===== src/rtl/dmem_access_ctrl_if.sv =====
// Request/response bus between the data-memory access controller and the data memory.
// The master side issues requests and consumes responses; the slave side is the memory.
interface dmem_access_ctrl_if #(
    parameter int ADDR_W = 32,
    parameter int DATA_W = 32
);
    logic                  req_valid;
    logic                  req_ready;
    logic                  req_we;
    logic [ADDR_W-1:0]     req_addr;
    logic [DATA_W-1:0]     req_wdata;
    logic [DATA_W/8-1:0]   req_wstrb;
    logic                  rsp_valid;
    logic [DATA_W-1:0]     rsp_data;
    logic                  rsp_err;

    modport master (
        output req_valid, req_we, req_addr, req_wdata, req_wstrb,
        input  req_ready, rsp_valid, rsp_data, rsp_err
    );

    modport slave (
        input  req_valid, req_we, req_addr, req_wdata, req_wstrb,
        output req_ready, rsp_valid, rsp_data, rsp_err
    );
endinterface


===== src/rtl/dmem_access_ctrl.sv =====
// Runs one data-memory transaction per MEM-stage instruction, stalling the core until the
// memory answers, with a response timeout and a word-alignment guard.
module dmem_access_ctrl #(
    parameter int ADDR_W         = 32,
    parameter int DATA_W         = 32,
    parameter int TIMEOUT_CYCLES = 256,
    parameter int ALIGN_CHECK    = 1
) (
    input  logic                clk,
    input  logic                rst_n,
    input  logic [ADDR_W-1:0]   mem_addr_i,
    input  logic [DATA_W-1:0]   mem_write_data_i,
    input  logic                mem_wen_i,
    input  logic [DATA_W/8-1:0] mem_wstrb_i,
    input  logic                mem_ren_i,
    dmem_access_ctrl_if.master  bus,
    output logic                stall_o,
    output logic [DATA_W-1:0]   mem_read_data_o,
    output logic                access_err_o
);
    localparam int CNT_W = (TIMEOUT_CYCLES > 0) ? $clog2(TIMEOUT_CYCLES + 1) : 1;
    localparam logic [CNT_W-1:0] TMO_LAST = CNT_W'((TIMEOUT_CYCLES > 0) ? TIMEOUT_CYCLES - 1 : 0);
    localparam logic [CNT_W-1:0] CNT_MAX  = '1;

    typedef enum logic [1:0] {IDLE, REQ, RESP, DONE} state_t;

    state_t                r_state;
    state_t                w_next;
    logic                  r_we;
    logic [ADDR_W-1:0]     r_addr;
    logic [DATA_W-1:0]     r_wdata;
    logic [DATA_W/8-1:0]   r_wstrb;
    logic [DATA_W-1:0]     r_rdata;
    logic                  r_err;
    logic [CNT_W-1:0]      r_cnt;

    logic w_any;
    logic w_misalign;
    logic w_tmo;
    logic w_req_valid;
    logic w_stall;
    logic w_capture;
    logic w_complete;
    logic w_abort;

    assign w_any      = mem_wen_i || mem_ren_i;
    assign w_misalign = (ALIGN_CHECK != 0) && (&mem_wstrb_i) && (mem_addr_i[1:0] != 2'b00);
    assign w_tmo      = (TIMEOUT_CYCLES != 0) && (r_cnt == TMO_LAST);

    always_comb begin
        w_next      = r_state;
        w_req_valid = 1'b0;
        w_stall     = 1'b0;
        w_capture   = 1'b0;
        w_complete  = 1'b0;
        w_abort     = 1'b0;
        case (r_state)
            IDLE: begin
                if (w_any) begin
                    // Gate with reset so the core is never held while the block is in reset.
                    w_stall   = rst_n;
                    w_capture = 1'b1;
                    w_next    = w_misalign ? DONE : REQ;
                end
            end
            REQ: begin
                w_stall     = 1'b1;
                w_req_valid = !w_tmo;
                if (w_req_valid && bus.req_ready) begin
                    if (bus.rsp_valid) begin
                        w_complete = 1'b1;
                        w_next     = DONE;
                    end else begin
                        w_next = RESP;
                    end
                end else if (w_tmo) begin
                    w_abort = 1'b1;
                    w_next  = DONE;
                end
            end
            RESP: begin
                w_stall = 1'b1;
                if (bus.rsp_valid) begin
                    w_complete = 1'b1;
                    w_next     = DONE;
                end else if (w_tmo) begin
                    w_abort = 1'b1;
                    w_next  = DONE;
                end
            end
            DONE:    w_next = IDLE;
            default: w_next = IDLE;
        endcase
    end

    always_ff @(posedge clk or negedge rst_n) begin
        if (!rst_n) begin
            r_state <= IDLE;
            r_we    <= 1'b0;
            r_addr  <= '0;
            r_wdata <= '0;
            r_wstrb <= '0;
            r_rdata <= '0;
            r_err   <= 1'b0;
            r_cnt   <= '0;
        end else begin
            r_state <= w_next;
            if (r_state == IDLE) begin
                r_cnt <= '0;
            end else if ((r_state == REQ || r_state == RESP) && r_cnt != CNT_MAX) begin
                r_cnt <= r_cnt + CNT_W'(1);
            end
            // A write+read conflict or a misaligned word access is flagged up front.
            if (w_capture) begin
                r_we    <= mem_wen_i;
                r_addr  <= mem_addr_i;
                r_wdata <= mem_write_data_i;
                r_wstrb <= mem_wen_i ? mem_wstrb_i : '0;
                r_err   <= (mem_wen_i && mem_ren_i) || w_misalign;
                if (w_misalign) r_rdata <= '0;
            end
            if (w_complete) begin
                if (!r_we) r_rdata <= bus.rsp_err ? '0 : bus.rsp_data;
                r_err <= r_err || bus.rsp_err;
            end
            if (w_abort) begin
                r_rdata <= '0;
                r_err   <= 1'b1;
            end
        end
    end

    assign bus.req_valid   = w_req_valid;
    assign bus.req_we      = r_we;
    assign bus.req_addr    = r_addr;
    assign bus.req_wdata   = r_wdata;
    assign bus.req_wstrb   = r_wstrb;
    assign stall_o         = w_stall;
    assign mem_read_data_o = r_rdata;
    assign access_err_o    = (r_state == DONE) && r_err;
endmodule


===== src/flat_wrapper.sv =====
// flat-port wrapper written by rule: the top's interface ports become plain ports
module dmem_access_ctrl_flat 
#(
    parameter int ADDR_W         = 32,
    parameter int DATA_W         = 32,
    parameter int TIMEOUT_CYCLES = 256,
    parameter int ALIGN_CHECK    = 1
)
  (clk, rst_n, mem_addr_i, mem_write_data_i, mem_wen_i, mem_wstrb_i, mem_ren_i, stall_o, mem_read_data_o, access_err_o, bus_req_valid, bus_req_we, bus_req_addr, bus_req_wdata, bus_req_wstrb, bus_req_ready, bus_rsp_valid, bus_rsp_data, bus_rsp_err);
  dmem_access_ctrl_if #(.ADDR_W(ADDR_W), .DATA_W(DATA_W)) bus_i ();
  input  logic clk;
  input  logic rst_n;
  input  logic [ADDR_W-1:0] mem_addr_i;
  input  logic [DATA_W-1:0] mem_write_data_i;
  input  logic mem_wen_i;
  input  logic [DATA_W/8-1:0] mem_wstrb_i;
  input  logic mem_ren_i;
  output logic stall_o;
  output logic [DATA_W-1:0] mem_read_data_o;
  output logic access_err_o;
  output wire logic [$bits(bus_i.req_valid)-1:0] bus_req_valid;
  output wire logic [$bits(bus_i.req_we)-1:0] bus_req_we;
  output wire logic [$bits(bus_i.req_addr)-1:0] bus_req_addr;
  output wire logic [$bits(bus_i.req_wdata)-1:0] bus_req_wdata;
  output wire logic [$bits(bus_i.req_wstrb)-1:0] bus_req_wstrb;
  input wire logic [$bits(bus_i.req_ready)-1:0] bus_req_ready;
  input wire logic [$bits(bus_i.rsp_valid)-1:0] bus_rsp_valid;
  input wire logic [$bits(bus_i.rsp_data)-1:0] bus_rsp_data;
  input wire logic [$bits(bus_i.rsp_err)-1:0] bus_rsp_err;
  assign bus_req_valid = bus_i.req_valid;
  assign bus_req_we = bus_i.req_we;
  assign bus_req_addr = bus_i.req_addr;
  assign bus_req_wdata = bus_i.req_wdata;
  assign bus_req_wstrb = bus_i.req_wstrb;
  assign bus_i.req_ready = bus_req_ready;
  assign bus_i.rsp_valid = bus_rsp_valid;
  assign bus_i.rsp_data = bus_rsp_data;
  assign bus_i.rsp_err = bus_rsp_err;
  dmem_access_ctrl #(.ADDR_W(ADDR_W), .DATA_W(DATA_W), .TIMEOUT_CYCLES(TIMEOUT_CYCLES), .ALIGN_CHECK(ALIGN_CHECK)) u_core (.clk(clk), .rst_n(rst_n), .mem_addr_i(mem_addr_i), .mem_write_data_i(mem_write_data_i), .mem_wen_i(mem_wen_i), .mem_wstrb_i(mem_wstrb_i), .mem_ren_i(mem_ren_i), .bus(bus_i), .stall_o(stall_o), .mem_read_data_o(mem_read_data_o), .access_err_o(access_err_o));
endmodule

===== config.mk =====
export PLATFORM = asap7
export DESIGN_NAME = dmem_access_ctrl_flat
export DESIGN_NICKNAME = d
export VERILOG_FILES = /design/src/rtl/dmem_access_ctrl_if.sv /design/src/rtl/dmem_access_ctrl.sv /design/src/flat_wrapper.sv
export SDC_FILE = /design/constraint.sdc
export NUM_CORES = 1
export LEC_CHECK = 0
export BUFFER_PORTS_ARGS = -buffer_cell BUFx2_ASAP7_75t_R
export CAP_MARGIN = 5
export CORE_ASPECT_RATIO = 0.9
export CORE_MARGIN = 1
export CORE_UTILIZATION = 46
export CORNER = TC
export DETAILED_ROUTE_END_ITERATION = 10
export HOLD_SLACK_MARGIN = 3.0
export PLACE_DENSITY = 0.75
export SLEW_MARGIN = 30
export SYNTH_ARGS = -nofsm -noshare
export SYNTH_HDL_FRONTEND = slang
export SYNTH_SLANG_ARGS = --single-unit

===== constraint.sdc =====
# times in ps, capacitances in fF
create_clock -name clk -period 301 [get_ports clk]
set_input_delay 75.25 -clock clk [delete_from_list [all_inputs] [get_ports clk]]
set_output_delay 75.25 -clock clk [all_outputs]
set_load 1 [all_outputs]

==> key figures, run 1 <==
STA
  – Worst Tran Pin Value: around 120 ps
  – Fmax: 2.95 GHz
  – Post-route clock period utilization: 113%
  – Hold slack: around 17 ps
  – Rel. slew slack: 63.4%
  – RSZ-0062 raised after global routing: yes
  – Clk_skew: 4.81 ps
  – Minimum clock period: 339 ps
  – Worst setup margin: -37.7 ps
  – Final Hold Vio Count: 0
  – Final setup violation count: 3
  – Max Slew Vio Count: 0

Power
  – Comb pwr share: 45.9%
  – P_leak: 79.1 nW
  – Switching part of the total power: 32.7%
  – Clock power frac: a little over a fifth
  – Net switching power: 788 uW
  – Seq pwr share: 32.4%
  – Pint: 1.62 mW
  – Peak supply drop: 6310 uV
  – Power Dens Cells: around 22000 nW/um^2

Clock network
  – CTS H-Tree Depth: 4
  – Clock Pin Slew Worst Setup and Hold Paths: roughly 14 ps
  – Root buf cell: BUFx4
  – TritonCTS clock tree: built
  – Clock Path Buffers: 2
  – CTS Buf Count: 17
  – Worst skew pair latency: 82 ps
  – Num Clock Sinks: 113

Routing
  – DR WL/cell: about 2 microns
  – Drt initial violations: 207
  – DR pass1 iterations: 4
  – Via count: 6484
  – Post-route ant nets: 0
  – DRC: 0
  – Avg Vias per Cell: 6.64
  – Final wirelength: between 1500 and 2000 microns

Run status
  – Status: finished, violations left
  – Failing checks: negative setup slack

Die
  – Initial Util: 47.5%
  – Io pins: 211
  – Die Area: 222 sq um
  – Die width: 15.6 microns
  – Core area: 161 sq um
  – Chip Height: 14.2 microns
  – Cell row count: 44

Worst setup path
  – Critical path endpoint category: output pin
  – CP max-delay cell: DFFASRHQNx1
  – Maximum fanout along the worst path: 2
  – Crit path arrival time: around 260 ps
  – Slowest stage delay, CP: 63 ps
  – Register-to-register setup slack: 2 ps
  – Required time of the critical path: 226 ps
  – CP Launch Type: flip-flop
  – Critical path class: reg2out
  – CP Cell Sequence: OR4x2 > OR2x2 > OA21x2 > BUFx3

Cells and area
  – Area delta synth->final: 41.1%
  – Diode count: 0
  – Net count, final: 982
  – Design area: 108 sq um
  – Utilization after layout: 67.0%
  – Filler cells: 857
  – Non-filler instance count after layout: 976
  – Share of cells above drive strength 1: 37.6%

Placed design
  – Placement-stage cell area: between 90 and 100 sq um
  – IO buf count: 210
  – Gpl congestion: 0.573
  – Post-DP HPWL: 1360 microns
  – # placed instances: just over 900

Synth
  – Synth top area share: around 56%
  – Asr flop ratio synth: between 90% and 100%
  – Syn Area/Cell: 0.146 sq um
  – Top FF cell, synth: DFFASRHQNx1
  – #FFs+latches synth: 113
  – Most frequent cells after synthesis: DFFASRHQNx1 (113), INVx1 (109), AND3x1 (96)
  – Post-Syn Area: about 76 sq um
  – Synth area leaders: DFFASRHQNx1 (56%), AND3x1 (11%), AO21x1 (8.2%), INVx1 (6.2%), AO32x1 (4.9%)
  – Yosys warns: 1
  – Seq/Total Area, Yosys: a little under three fifths
  – Cell accounting for the most synthesized area: DFFASRHQNx1
  – Count leader, synth: DFFASRHQNx1
  – Cells after Synth: around 530
  – Synth unique cells: 29

Run
  – MaxCap Viol Count: 0

Global route
  – GRT Residual Overflow: 0
  – Vias in the first global route: 6109
  – Tot GR Track Use: 10.4%
  – First-pass GRT wire length: around 3000 microns
  – Largest net degree at the start of global routing: about 110

Worst hold path
  – Worst hold path class: in2async
## path summary, 6_finish.rpt
kind,cells after the start,end,from
setup / recovery,4,bus_req_valid,u_core.r_cnt[7]
min in group clk,2,u_core.bus.req_wstrb[1],mem_wstrb_i[1]
max in group asynchronous,5,u_core.r_cnt[1],rst_n
setup reg to reg,8,u_core.mem_read_data_o[25],u_core.r_state[1]
hold / removal,3,u_core.mem_read_data_o[27],rst_n
hold reg to reg,2,u_core.bus.req_wdata[21],u_core.bus.req_wdata[21]
## power by group through the flow
stage	combinational, mW	sequential [mW]	clock, mW
global route	1.16	0.789	0.543
finish	1.11	0.780	0.523
CTS	1.05	0.781	0.526
detailed placement	1.00	0.795	0
global placement	0.991	0.792	0
floorplan	0.691	0.780	0
## state kept, by name, summed over array words and instances, names as in the netlist
name                    count
u_core.bus.req_addr        32
u_core.r_cnt                9
u_core.bus.req_wdata       32
u_core.bus.req_we           1
u_core.bus.req_wstrb        4
u_core.mem_read_data_o     32
u_core.r_err                1
u_core.r_state              2
## layer usage
| metal | wire (microns) | global-route usage (%) | vias to the layer above | part of all wire, % |
|---|---|---|---|---|
| M5 | 113 | 3.78 | 0 | 5.8 |
| M4 | 307 | 6.11 | 134 | 16 |
| M2 | 619 | 21.8 | 3429 | 32 |
| M1 | - | - | 2342 | - |
| M7 | 0 | 0 | - | 0 |
| M3 | 918 | 19.7 | 579 | 47 |
| M6 | 0 | 0 | 0 | 0 |
## worst max-delay path, delay by kind of cell (launching register included)
family / cells / cell delay, ps
buffers and inverters: 1 / 18
AND/OR/NAND/NOR: 2 / 76
AO/OA/AOI/OAI: 1 / 24
flip-flops: 1 / 63
## cells by family after synthesis
logic type             count (synthesis)  synth area share [%]
buffers and inverters                149                  10.8
AND/OR/NAND/NOR                      133                  15.7
AO/OA/AOI/OAI                        123                  16.2
flip-flops                           113                  56.0
XOR/XNOR                               6                  1.26
other                                  1                0.0572
## per-stage QoR
stage          TNS, ps  total power, mW  setup WS, ps
2_1_floorplan        0             1.47          6.39
3_3_place_gp         0             1.78          17.8
3_5_place_dp         0             1.80          10.6
4_1_cts          -83.1             2.36         -37.3
5_1_grt           -138             2.49         -46.8
6_report         -82.7             2.41         -37.7
## repair_timing
item,in CTS,in global routing
setup endpoints to repair,4,20
cloned,0,5
setup buffers,12,5
pin swaps,5,9
resized for setup,9,25
hold buffers,0,1
hold endpoints to repair,0,3
## area by class of cell
class	instances	area [sq um]	area share, %
multi-input cells	262	25.7	23.8
clock inverters	6	0.467	0.432
tie cells	113	4.94	4.58
repair buffers	259	21.7	20.1
flip-flops and latches	113	42.8	39.7
inverters	109	4.81	4.46
clock buffers	26	4.88	4.53
well taps	88	2.57	2.38
## layout by cell type (no fill, tap or decap), types with 3 or more instances in the layout
cell / synthesis / layout
BUFx2: 31 / 209
DFFASRHQNx1: 113 / 113
TIEHIx1: 1 / 113
INVx1: 109 / 107
AND3x1: 96 / 96
AO21x1: 72 / 72
BUFx3: 2 / 33
AO32x1: 32 / 32
BUFx10: 0 / 21
BUFx6f: 7 / 13
AND2x2: 10 / 7
OA21x2: 5 / 5
INVx3: 0 / 5
NOR2x1: 7 / 5
AO32x2: 5 / 5
OR2x2: 5 / 4
OA211x2: 4 / 4
XOR2x2: 4 / 4
AND2x4: 0 / 3
NAND2x1: 3 / 3
OR3x1: 3 / 3
BUFx12f: 0 / 3
Note: power is estimated with default switching activity, not from simulation.
==> run 2: changes to the inputs <==
SKIP_LAST_GASP = 1   (was not set)
SLEW_MARGIN = not set   (was 30)
==> key figures, run 2 (synthesized netlist as in run 1, its figures left out) <==
Routing
  – Avg Vias per Cell: 6.71
  – DRC: 0
  – Via count: 6509
  – M3 Wirelength: 903 microns
  – Post-route ant nets: 0
  – DR WL/cell: 1.98 microns
  – DR pass1 iterations: 3
  – Max layer used: M5
  – Drt initial violations: roughly 200
  – Final wirelength: 1920 microns
  – M4 wire length: 302 microns
  – M2 Routed Length: 605 microns

STA
  – Max Slew Vio Count: 0
  – Clk_skew: just over 5 ps
  – Minimum clock period: 338 ps
  – Post-route clock period utilization: 112%
  – Final setup violation count: 19
  – Worst setup margin: -37.4 ps
  – Fmax: 2.96 GHz
  – Worst Tran Pin Value: 217 ps
  – TNS Setup: -181 ps
  – Final Hold Vio Count: 0
  – Rel. slew slack: 32.1%
  – RSZ-0062 raised after global routing: yes

Cells and area
  – Filler cells: 859
  – Non-filler instance count after layout: 970
  – Share of cells above drive strength 1: 37.1%
  – Utilization after layout: 65.7%
  – Area delta synth->final: 38.4%
  – Diode count: 0
  – Net count, final: 976
  – Most frequent cells in the layout: BUFx2 (212), DFFASRHQNx1 (113), TIEHIx1 (113)
  – Commonest non-fill, non-tap cell in the layout: BUFx2

Power
  – Seq pwr share: about a third
  – Comb pwr share: 44.9%
  – Total chip power: 2.37 mW
  – Peak supply drop: 6230 uV
  – Net switching power: 777 uW
  – P_leak: between 70 and 80 nW
  – Switching part of the total power: 32.8%
  – Clock power frac: 22.1%
  – Pint: 1.59 mW
  – Power Dens Cells: 22400 nW/um^2

Global route
  – Tot GR Track Use: 10.4%
  – Vias in the first global route: ~6k
  – First-pass GRT wire length: 2970 microns
  – Largest net degree at the start of global routing: 114
  – GRT Residual Overflow: 0

Placed design
  – # placed instances: 919
  – Post-DP HPWL: between 1000 and 1500 microns
  – Gpl congestion: ~0.57
  – IO buf count: 210

Clock network
  – CTS Buf Count: 17
  – Root buf cell: BUFx4
  – Clock Pin Slew Worst Setup and Hold Paths: 15 ps
  – Clock Path Buffers: 2
  – Num Clock Sinks: 113
  – CTS H-Tree Depth: 4
  – Worst skew pair latency: between 80 and 90 ps
  – TritonCTS clock tree: built

Worst setup path
  – Slowest stage delay, CP: between 60 and 70 ps
  – Crit-path leading delay family: simple AND/OR/NAND/NOR gates
  – Maximum fanout along the worst path: 2
  – CP bufs+invs: 1
  – CP Launch Type: flip-flop
  – Required time of the critical path: 226 ps
  – Crit path arrival time: 263 ps
  – CP max-delay cell: DFFASRHQNx1
  – CP Cell Sequence: OR4x2 > OR2x2 > OA21x2 > BUFx3
  – Critical path class: reg2out
  – Critical path endpoint category: output pin

Die
  – Core area: between 150 and 200 sq um
  – Chip Height: between 10 and 15 microns
  – Die width: 15.6 microns
  – Initial Util: 47.5%
  – Cell row count: 44
  – Die Area: 222 sq um
  – Io pins: 211

Run
  – MaxCap Viol Count: 0

Run status
  – Status: finished, violations left
  – Failing checks: negative setup slack

Worst hold path
  – Worst hold path class: in2reg
-- run 2: power by group through the flow --
stage          Clock (mW)  Sequential [mW]  Combinational (mW)
2_1_floorplan           0            0.780               0.691
4_1_cts             0.526            0.781                1.05
3_3_place_gp            0            0.792               0.991
6_report            0.524            0.780                1.06
5_1_grt             0.543            0.789                1.12
3_5_place_dp            0            0.795                1.00
-- run 2: per-stage QoR --
stage                     setup slack [ps]  hold WS [ps]  area, sq um
after floorplan                       6.39          54.1         81.3
after global placement                17.8          56.0         98.3
after global routing                 -46.7          14.7          106
final                                -37.4          20.1          106
after CTS                            -37.3          17.9          105
after detailed placement              10.6          58.2         98.3
-- run 2: path summary, 6_finish.rpt --
| path | to | from | slack (ps) | cells past startpoint |
|---|---|---|---|---|
| setup reg to reg | u_core.mem_read_data_o[4] | u_core.r_state[0] | -9 | 8 |
| max in group asynchronous | u_core.bus.req_wdata[22] | rst_n | 205 | 2 |
| hold / removal | u_core.bus.req_wstrb[3] | mem_wstrb_i[3] | 20 | 2 |
| min in group asynchronous | u_core.mem_read_data_o[31] | rst_n | 25 | 2 |
| setup / recovery | bus_req_valid | u_core.r_cnt[7] | -37 | 4 |
| hold reg to reg | u_core.bus.req_wdata[21] | u_core.bus.req_wdata[21] | 69 | 2 |
-- run 2: per-layer routing --
metal / track usage (%) / up-vias
M3: 19.6 / 599
M5: 3.78 / 0
M7: 0 / -
M6: 0 / 0
M1: - / 2330
M4: 6.11 / 133
M2: 21.8 / 3447
-- run 2: area by class of cell --
| class | count | area, sq um | area share [%] |
|---|---|---|---|
| well taps | 88 | 2.57 | 2.42 |
| clock inverters | 6 | 0.467 | 0.441 |
| repair buffers | 253 | 19.7 | 18.7 |
| inverters | 109 | 4.78 | 4.52 |
| flip-flops and latches | 113 | 42.8 | 40.5 |
| multi-input cells | 262 | 25.6 | 24.2 |
| clock buffers | 26 | 4.88 | 4.62 |
| tie cells | 113 | 4.94 | 4.67 |
-- run 2: what timing repair did --
item                       CTS  global route
setup buffers               12             3
gates cloned                 0             4
setup endpoints to repair    4            14
pin swaps                    5             5
hold buffers                 0             0
resized for setup            7             7
==> run 3: changes to the inputs <==
CELL_PAD_IN_SITES_DETAIL_PLACEMENT = 0   (was not set)
CELL_PAD_IN_SITES_GLOBAL_PLACEMENT = 1   (was not set)
CORE_UTILIZATION = 36   (was 46)
CTS_CLUSTER_DIAMETER = 25   (was not set)
TNS_END_PERCENT = 10   (was not set)
==> key figures, run 3 (synthesized netlist as in run 1, its figures left out) <==
Run status
  – Status: finished, violations left
  – Failing checks: negative setup slack

Routing
  – Post-route ant nets: 0
  – DR WL/cell: 2.03 microns
  – Drt initial violations: 157
  – Via count: ~6.3k
  – Avg Vias per Cell: about 6.5
  – DRC: 0
  – DR pass1 iterations: 4
  – Final wirelength: 1970 microns

Worst setup path
  – Required time of the critical path: between 200 and 250 ps
  – Maximum fanout along the worst path: 2
  – CP Launch Type: flip-flop
  – Critical path endpoint category: output pin
  – Slowest stage delay, CP: 61 ps
  – Critical path class: reg2out
  – CP Cell Sequence: OR4x2 > OR2x2 > OA21x2 > BUFx3
  – Crit path arrival time: about 260 ps
  – CP max-delay cell: DFFASRHQNx1

Clock network
  – Num Clock Sinks: roughly 110
  – CTS Buf Count: 17
  – Root buf cell: BUFx4
  – Post-CTS Hold Buffers: 0
  – Clock Path Buffers: 2
  – Clock Pin Slew Worst Setup and Hold Paths: 13 ps
  – Worst skew pair latency: 81 ps
  – TritonCTS clock tree: built
  – CTS H-Tree Depth: 4

Placed design
  – IO buf count: between 200 and 250
  – # placed instances: 934
  – Post-DP HPWL: 1490 microns
  – Placement-stage cell area: 99.0 sq um
  – Gpl congestion: 0.544

STA
  – Hold slack: around 7 ps
  – Final setup violation count: 3
  – RSZ-0062 raised after global routing: yes
  – Post-route clock period utilization: 112%
  – Final Hold Vio Count: 0
  – Clk_skew: 4.82 ps
  – Fmax: 2.98 GHz
  – Worst setup margin: -34.9 ps
  – Worst Tran Pin Value: 255 ps
  – Max Slew Vio Count: 0
  – Rel. slew slack: 20.3%
  – Minimum clock period: 336 ps

Power
  – Power Dens Cells: 22200 nW/um^2
  – Peak supply drop: about 5900 uV
  – P_leak: 73.8 nW
  – Total chip power: 2.34 mW

Die
  – Core area: 206 sq um
  – Initial Util: 37.1%
  – Cell row count: 50
  – Io pins: 211
  – Chip Height: 15.8 microns
  – Die Area: 275 sq um
  – Die width: 17.4 microns

Cells and area
  – Area delta synth->final: 37.6%
  – Non-filler instance count after layout: 973
  – Commonest non-fill, non-tap cell in the layout: BUFx2
  – Share of cells above drive strength 1: 36.2%
  – Diode count: 0
  – Utilization after layout: 51.0%
  – Design area: 105 sq um
  – Most frequent cells in the layout: BUFx2 (212), DFFASRHQNx1 (113), TIEHIx1 (113)
  – Net count, final: 969

Global route
  – First-pass GRT wire length: 3050 microns
  – GRT Residual Overflow: 0
  – Vias in the first global route: roughly 6k
  – Tot GR Track Use: 8.66%
  – Largest net degree at the start of global routing: 92

Run
  – MaxCap Viol Count: 0

Worst hold path
  – Worst hold path class: in2async
-- run 3: path summary, 6_finish.rpt --
path / start / endpoint / slack, ps / depth (start not counted)
min in group clk: mem_wstrb_i[1] / u_core.bus.req_wstrb[1] / 21 / 2
max reg2reg: u_core.r_state[1] / u_core.mem_read_data_o[19] / 1 / 7
max in group asynchronous: rst_n / u_core.bus.req_wdata[3] / 199 / 2
min: rst_n / u_core.mem_read_data_o[22] / 7 / 2
min reg2reg: u_core.r_cnt[7] / u_core.r_cnt[7] / 58 / 1
max: u_core.r_cnt[0] / bus_req_valid / -35 / 4
-- run 3: critical path, delay by kind of cell, from the launching register on --
kind | cells | cell delay, ps
compound gates | 1 | 24
flops | 1 | 61
simple gates | 2 | 76
buf+inv | 1 | 18
-- run 3: metrics by stage --
stage	setup TNS (ps)	setup WS, ps
final	-99.0	-34.9
after global routing	-141	-44.2
after CTS	-103	-37.3
after detailed placement	0	16.1
after global placement	0	19.4
after floorplan	0	6.39
-- run 3: area by class of cell --
| cell class | instances | area [sq um] |
|---|---|---|
| inverters | 109 | 4.78 |
| flip-flops and latches | 113 | 42.8 |
| well taps | 100 | 2.92 |
| tie cells | 113 | 4.94 |
| clock inverters | 2 | 0.146 |
| repair buffers | 246 | 19.1 |
| fillers | 1125 | 101 |
| multi-input cells | 262 | 25.5 |
| clock buffers | 28 | 5.03 |
-- run 3: layer usage --
| metal | track usage (%) | wire (microns) | vias up |
|---|---|---|---|
| M1 | - | - | 2314 |
| M2 | 20.0 | 725 | 3376 |
| M3 | 14.8 | 819 | 518 |
| M4 | 4.95 | 308 | 103 |
| M5 | 3.51 | 120 | 0 |
| M6 | 0 | 0 | 0 |
| M7 | 0 | 0 | - |
-- run 3: power by group --
group / internal, mW / leakage, nW / total (mW) / switching, mW
Combinational: 0.526 / 47.7 / 1.05 / 0.520
Clock: 0.338 / 7.47 / 0.510 / 0.173
Sequential: 0.715 / 18.7 / 0.781 / 0.0661
-- run 3: repair_timing --
item                                    in CTS  in global routing
pin swaps                                    3                  0
setup buffers                                7                  2
endpoints found under the setup margin       3                 17
resized for setup                            3                  1
hold endpoints to repair                     0                  0
